===== src/rtl/ahb_slave_interface.sv =====
// AHB slave backed by a word-addressed register file.
// Programmable wait states; two-cycle ERROR for illegal addresses.
module ahb_slave_interface #(
  parameter int MEM_DEPTH   = 16,
  parameter int WAIT_STATES = 1
) (
  input  logic        hclk,
  input  logic        hresetn,
  input  logic        hsel,
  input  logic [31:0] haddr,
  input  logic        hwrite,
  input  logic [1:0]  htrans,
  input  logic [31:0] hwdata,
  output logic [31:0] hrdata,
  output logic        hready,
  output logic [1:0]  hresp
);

  localparam int IDX_W = $clog2(MEM_DEPTH);

  typedef enum logic [2:0] {
    ST_IDLE,
    ST_WAIT,
    ST_RESP,
    ST_ERR1,
    ST_ERR2
  } state_t;

  state_t             r_state;
  state_t             w_next;
  logic [3:0]         r_cnt;
  logic [3:0]         w_cnt_nxt;
  logic [IDX_W-1:0]   r_idx;
  logic               r_write;
  logic [31:0]        r_hrdata;
  logic [31:0]        r_mem [MEM_DEPTH];

  logic               w_ready;
  logic               w_accept;
  logic               w_legal;
  logic [IDX_W-1:0]   w_idx;
  logic [IDX_W-1:0]   w_ld_idx;
  logic               w_ld_wr;
  logic               w_commit;
  logic               w_rd_load;
  logic [31:0]        w_rd_val;
  logic               w_unused;

  assign w_unused = htrans[0];

  assign w_ready  = (r_state == ST_IDLE) ||
                    (r_state == ST_RESP) ||
                    (r_state == ST_ERR2);
  assign w_accept = w_ready && hsel && htrans[1];
  assign w_idx    = haddr[2+IDX_W-1:2];
  assign w_legal  = (haddr[1:0] == 2'b00) &&
                    (haddr[31:2+IDX_W] == '0);

  always_comb begin
    w_next    = r_state;
    w_cnt_nxt = r_cnt;
    unique case (r_state)
      ST_WAIT: begin
        if (r_cnt == 4'd0) w_next = ST_RESP;
        else               w_cnt_nxt = r_cnt - 4'd1;
      end
      ST_ERR1: w_next = ST_ERR2;
      default: begin
        if (w_accept) begin
          if (!w_legal) begin
            w_next = ST_ERR1;
          end else if (WAIT_STATES > 0) begin
            w_next    = ST_WAIT;
            w_cnt_nxt = 4'(WAIT_STATES - 1);
          end else begin
            w_next = ST_RESP;
          end
        end else begin
          w_next = ST_IDLE;
        end
      end
    endcase
  end

  // RESP is entered either from WAIT (captured transfer) or directly on accept
  assign w_ld_idx  = (r_state == ST_WAIT) ? r_idx : w_idx;
  assign w_ld_wr   = (r_state == ST_WAIT) ? r_write : hwrite;
  assign w_commit  = (r_state == ST_RESP) && r_write;
  assign w_rd_load = (w_next == ST_RESP) && !w_ld_wr;
  assign w_rd_val  = (w_commit && (r_idx == w_ld_idx)) ?
                     hwdata : r_mem[w_ld_idx];

  always_ff @(posedge hclk) begin
    if (!hresetn) begin
      r_state  <= ST_IDLE;
      r_cnt    <= 4'd0;
      r_idx    <= '0;
      r_write  <= 1'b0;
      r_hrdata <= 32'd0;
      for (int i = 0; i < MEM_DEPTH; i++) r_mem[i] <= 32'd0;
    end else begin
      r_state <= w_next;
      r_cnt   <= w_cnt_nxt;
      if (w_accept) begin
        r_idx   <= w_idx;
        r_write <= hwrite;
      end
      if (w_commit)  r_mem[r_idx] <= hwdata;
      if (w_rd_load) r_hrdata     <= w_rd_val;
    end
  end

  assign hready = w_ready;
  assign hresp  = ((r_state == ST_ERR1) || (r_state == ST_ERR2)) ?
                  2'b01 : 2'b00;
  assign hrdata = r_hrdata;

endmodule

===== config.mk =====
export PLATFORM = asap7
export DESIGN_NAME = ahb_slave_interface
export DESIGN_NICKNAME = d
export VERILOG_FILES = /design/src/rtl/ahb_slave_interface.sv
export SDC_FILE = /design/constraint.sdc
export NUM_CORES = 1
export LEC_CHECK = 0
export ABC_AREA = 1
export BUFFER_PORTS_ARGS = -buffer_cell BUFx2_ASAP7_75t_R
export CAP_MARGIN = 10
export CORE_MARGIN = 1.2
export CORE_UTILIZATION = 54
export CORNER = WC
export DETAILED_ROUTE_END_ITERATION = 12
export PLACE_DENSITY = 0.74
export REMOVE_ABC_BUFFERS = 1
export SYNTH_ARGS = -nofsm -noshare
export SYNTH_HDL_FRONTEND = slang
export SYNTH_SLANG_ARGS = --single-unit

===== constraint.sdc =====
# times in ps, capacitances in fF
create_clock -name hclk -period 410 [get_ports hclk]
set_input_delay 41 -clock hclk [delete_from_list [all_inputs] [get_ports hclk]]
set_output_delay 41 -clock hclk [all_outputs]
set_load 1 [all_outputs]

==> metrics.yaml <==
hold_path.class: "in -> reg"
clockBufferDepth: 3
finalSetupViolCount: 546
grt_max_degree: 31
final.fill_count: 3382
antenna_cells: 0
power.density_nw_per_um2: 5910
numPortBuffers: 102
start_util: 0.547
synth.distinct_cells: 27
p_int_mw: 1.96
max_slew.worst_pin.slew_ps: 172
drv_cap: 0
slew_viol_final: 0
placed_cell_area_um2: 420
clockRootBuffer: "BUFx8"
drc: 0
fmax_ghz: 2.03
first_pass_iters: 4
cts_tree: "built"
slew_headroom: 0.463
dpl.hpwl_mm: 6.71
synth_top_area_share: 0.411
synth-seq-area-share: 0.411
drt-m2-wl_mm: 3.62
drive_gt1_frac: 0.206
vias_per_cell: 8.53
critPathKind: "reg -> reg"
die_y_um: 29.4
h-tree-depth: 1
core_um2: 720
netlist_instances: 2712
fp.dieArea_um2: 865
synth_area_um2: 394
violations: "setup timing"
multi_input_area_um2: 199
status: "finished, violations left"
dp_slack_ps: -81.5
die_w_um: 29.4
layout_common_cells: "DFFHQNx1, OAI22x1, NOR2x1"
routedWlPerCell_um: 3.09
leakagePower_nw: 5880
first_iter_violations: 453
period_share: 1.20
pwr-share-clk: 0.387
overflow: 0
place.gp.congestion: 0.573
fin_area_um2: 448
area.growth.synth_to_final_pct: 13.6
wl_m3_mm: 5.03
synth_area_per_cell_um2: 0.145
hold_viol_final: 0
swShare: 0.256
rows: 99
rsz0062_at_grt: "true"
p_seq_frac: 0.484
final_nets: 3046
cp_max_fo: 8
final_common_cell: "DFFHQNx1"
p_comb_frac: 0.129
cts.sinks: 556
whs_ps: 0.285
cts.clk_slew.worst_paths_ps: 28
grt_pass1_wl_mm: 14.9
ff_latch_area_um2: 162
clock_latency_ps: 156
track_usage: 0.136
worstPathArrival_ps: 622
cts_inserted_buffers: 31
synth-seq-cells: 556
antenna_left: 0
ir_drop_uv: 4970
required_ps: 540
via_count: 27700
routed_wl_mm: 10.0
fin_worst_skew_ps: 18.6
startpoint_type: "flop"
synth_warnings: 1
setup_ws_ps: -81.8
min_period_ps: 492
end_kind: "flop"
io_pins: 105
synth_largest_area_cell: "DFFHQNx1"
p_sw_mw: 0.678
wl_m4_mm: 1.21
grt_pass1_vias: 25100
synthTopCellsByArea: "DFFHQNx1, OAI22x1, OAI21x1"
==> synthesized netlist by cell type <==
master / n
AND2x2: 3
AND3x1: 9
AND4x1: 1
AND5x1: 1
AO21x1: 35
AOI21x1: 263
BUFx2: 99
BUFx3: 115
BUFx4: 4
BUFx4f: 48
BUFx6f: 1
DFFHQNx1: 556
INVx1: 213
INVx2: 2
NAND2x1: 10
NAND2x2: 32
NAND3x1: 32
NAND3x2: 1
NOR2x1: 394
NOR2x2: 2
NOR3x1: 1
OA21x2: 13
OAI21x1: 356
OAI22x1: 512
OR3x1: 1
OR4x1: 7
TIELOx1: 1
==> power groups by stage <==
stage / sequential [mW] / clock, mW / combinational [mW]
after floorplan: 1.32 / 0 / 0.176
after global placement: 1.32 / 0 / 0.301
after detailed placement: 1.32 / 0 / 0.303
after CTS: 1.28 / 1.02 / 0.328
after global routing: 1.28 / 1.06 / 0.351
final: 1.28 / 1.02 / 0.342
==> area by class of cell <==
class | instances | share of cell area
tie cells | 1 | 0.0000977
clock inverters | 7 | 0.00143
inverters | 215 | 0.0216
multi-input cells | 1673 | 0.445
clock buffers | 51 | 0.0311
well taps | 248 | 0.0161
repair buffers | 498 | 0.122
flip-flops and latches | 556 | 0.362
==> cells by family (layout without fill, tap and decap cells) <==
| group | Yosys count | count (layout) | synth area share |
|---|---|---|---|
| buffers and inverters | 482 | 771 | 0.0834 |
| DFF | 556 | 556 | 0.411 |
| other | 1 | 1 | 0.000111 |
| and+or+nand+nor | 494 | 494 | 0.122 |
| AOI/OAI and AO/OA | 1179 | 1179 | 0.384 |
==> layer usage <==
metal / part of all wire / track usage / up-vias
M1: - / - / 9956
M2: 0.36 / 0.329 / 15800
M3: 0.50 / 0.284 / 1869
M4: 0.12 / 0.0291 / 150
M5: 0.017 / 0.0177 / 2
M6: 0.00030 / 0 / 0
M7: 0 / 0 / -
==> per-stage QoR <==
step	utilization	instances	power (mW)	TNS [ps]
2_1_floorplan	-	2445	1.50	-187836
3_3_place_gp	0.582	3100	1.63	-12728
3_5_place_dp	0.582	3100	1.63	-14344
4_1_cts	0.616	3229	2.63	-23436
5_1_grt	0.622	3249	2.69	-32535
6_report	0.622	3249	2.65	-27137
==> path summary, 6_finish.rpt <==
check | start | end | slack (ps) | cells past startpoint
max | r_state[1] | r_mem[5][17] | -82 | 9
min | hwdata[7] | r_mem[2][7] | 0.3 | 4
max reg2reg | r_state[1] | r_mem[5][17] | -82 | 9
min reg2reg | r_mem[15][28] | r_mem[15][28] | 78 | 1
==> worst max-delay path, stage by stage, from the launching register on <==
cell,delay [ps]
DFFHQNx1,103
INVx1,29
AND5x1,74
AND3x1,49
BUFx6f,35
NAND2x2,27
NAND2x2,47
BUFx6f,45
BUFx12f,28
OAI22x1,20
==> registers in the layout, summed over array words and instances, names as in the netlist <==
signal	flops
r_write	1
r_idx	4
r_mem	512
hrdata	32
r_state	3
r_cnt	4
==> repair_timing <==
| item | in CTS | in global routing |
|---|---|---|
| setup buffers | 12 | 17 |
| cloned | 9 | 3 |
| hold buffers | 50 | 0 |
| setup endpoints to repair | 546 | 549 |
| resized for setup | 107 | 57 |
| pin swaps | 7 | 6 |
| endpoints found under the hold margin | 263 | 0 |
(Power assumes the default switching activity.)
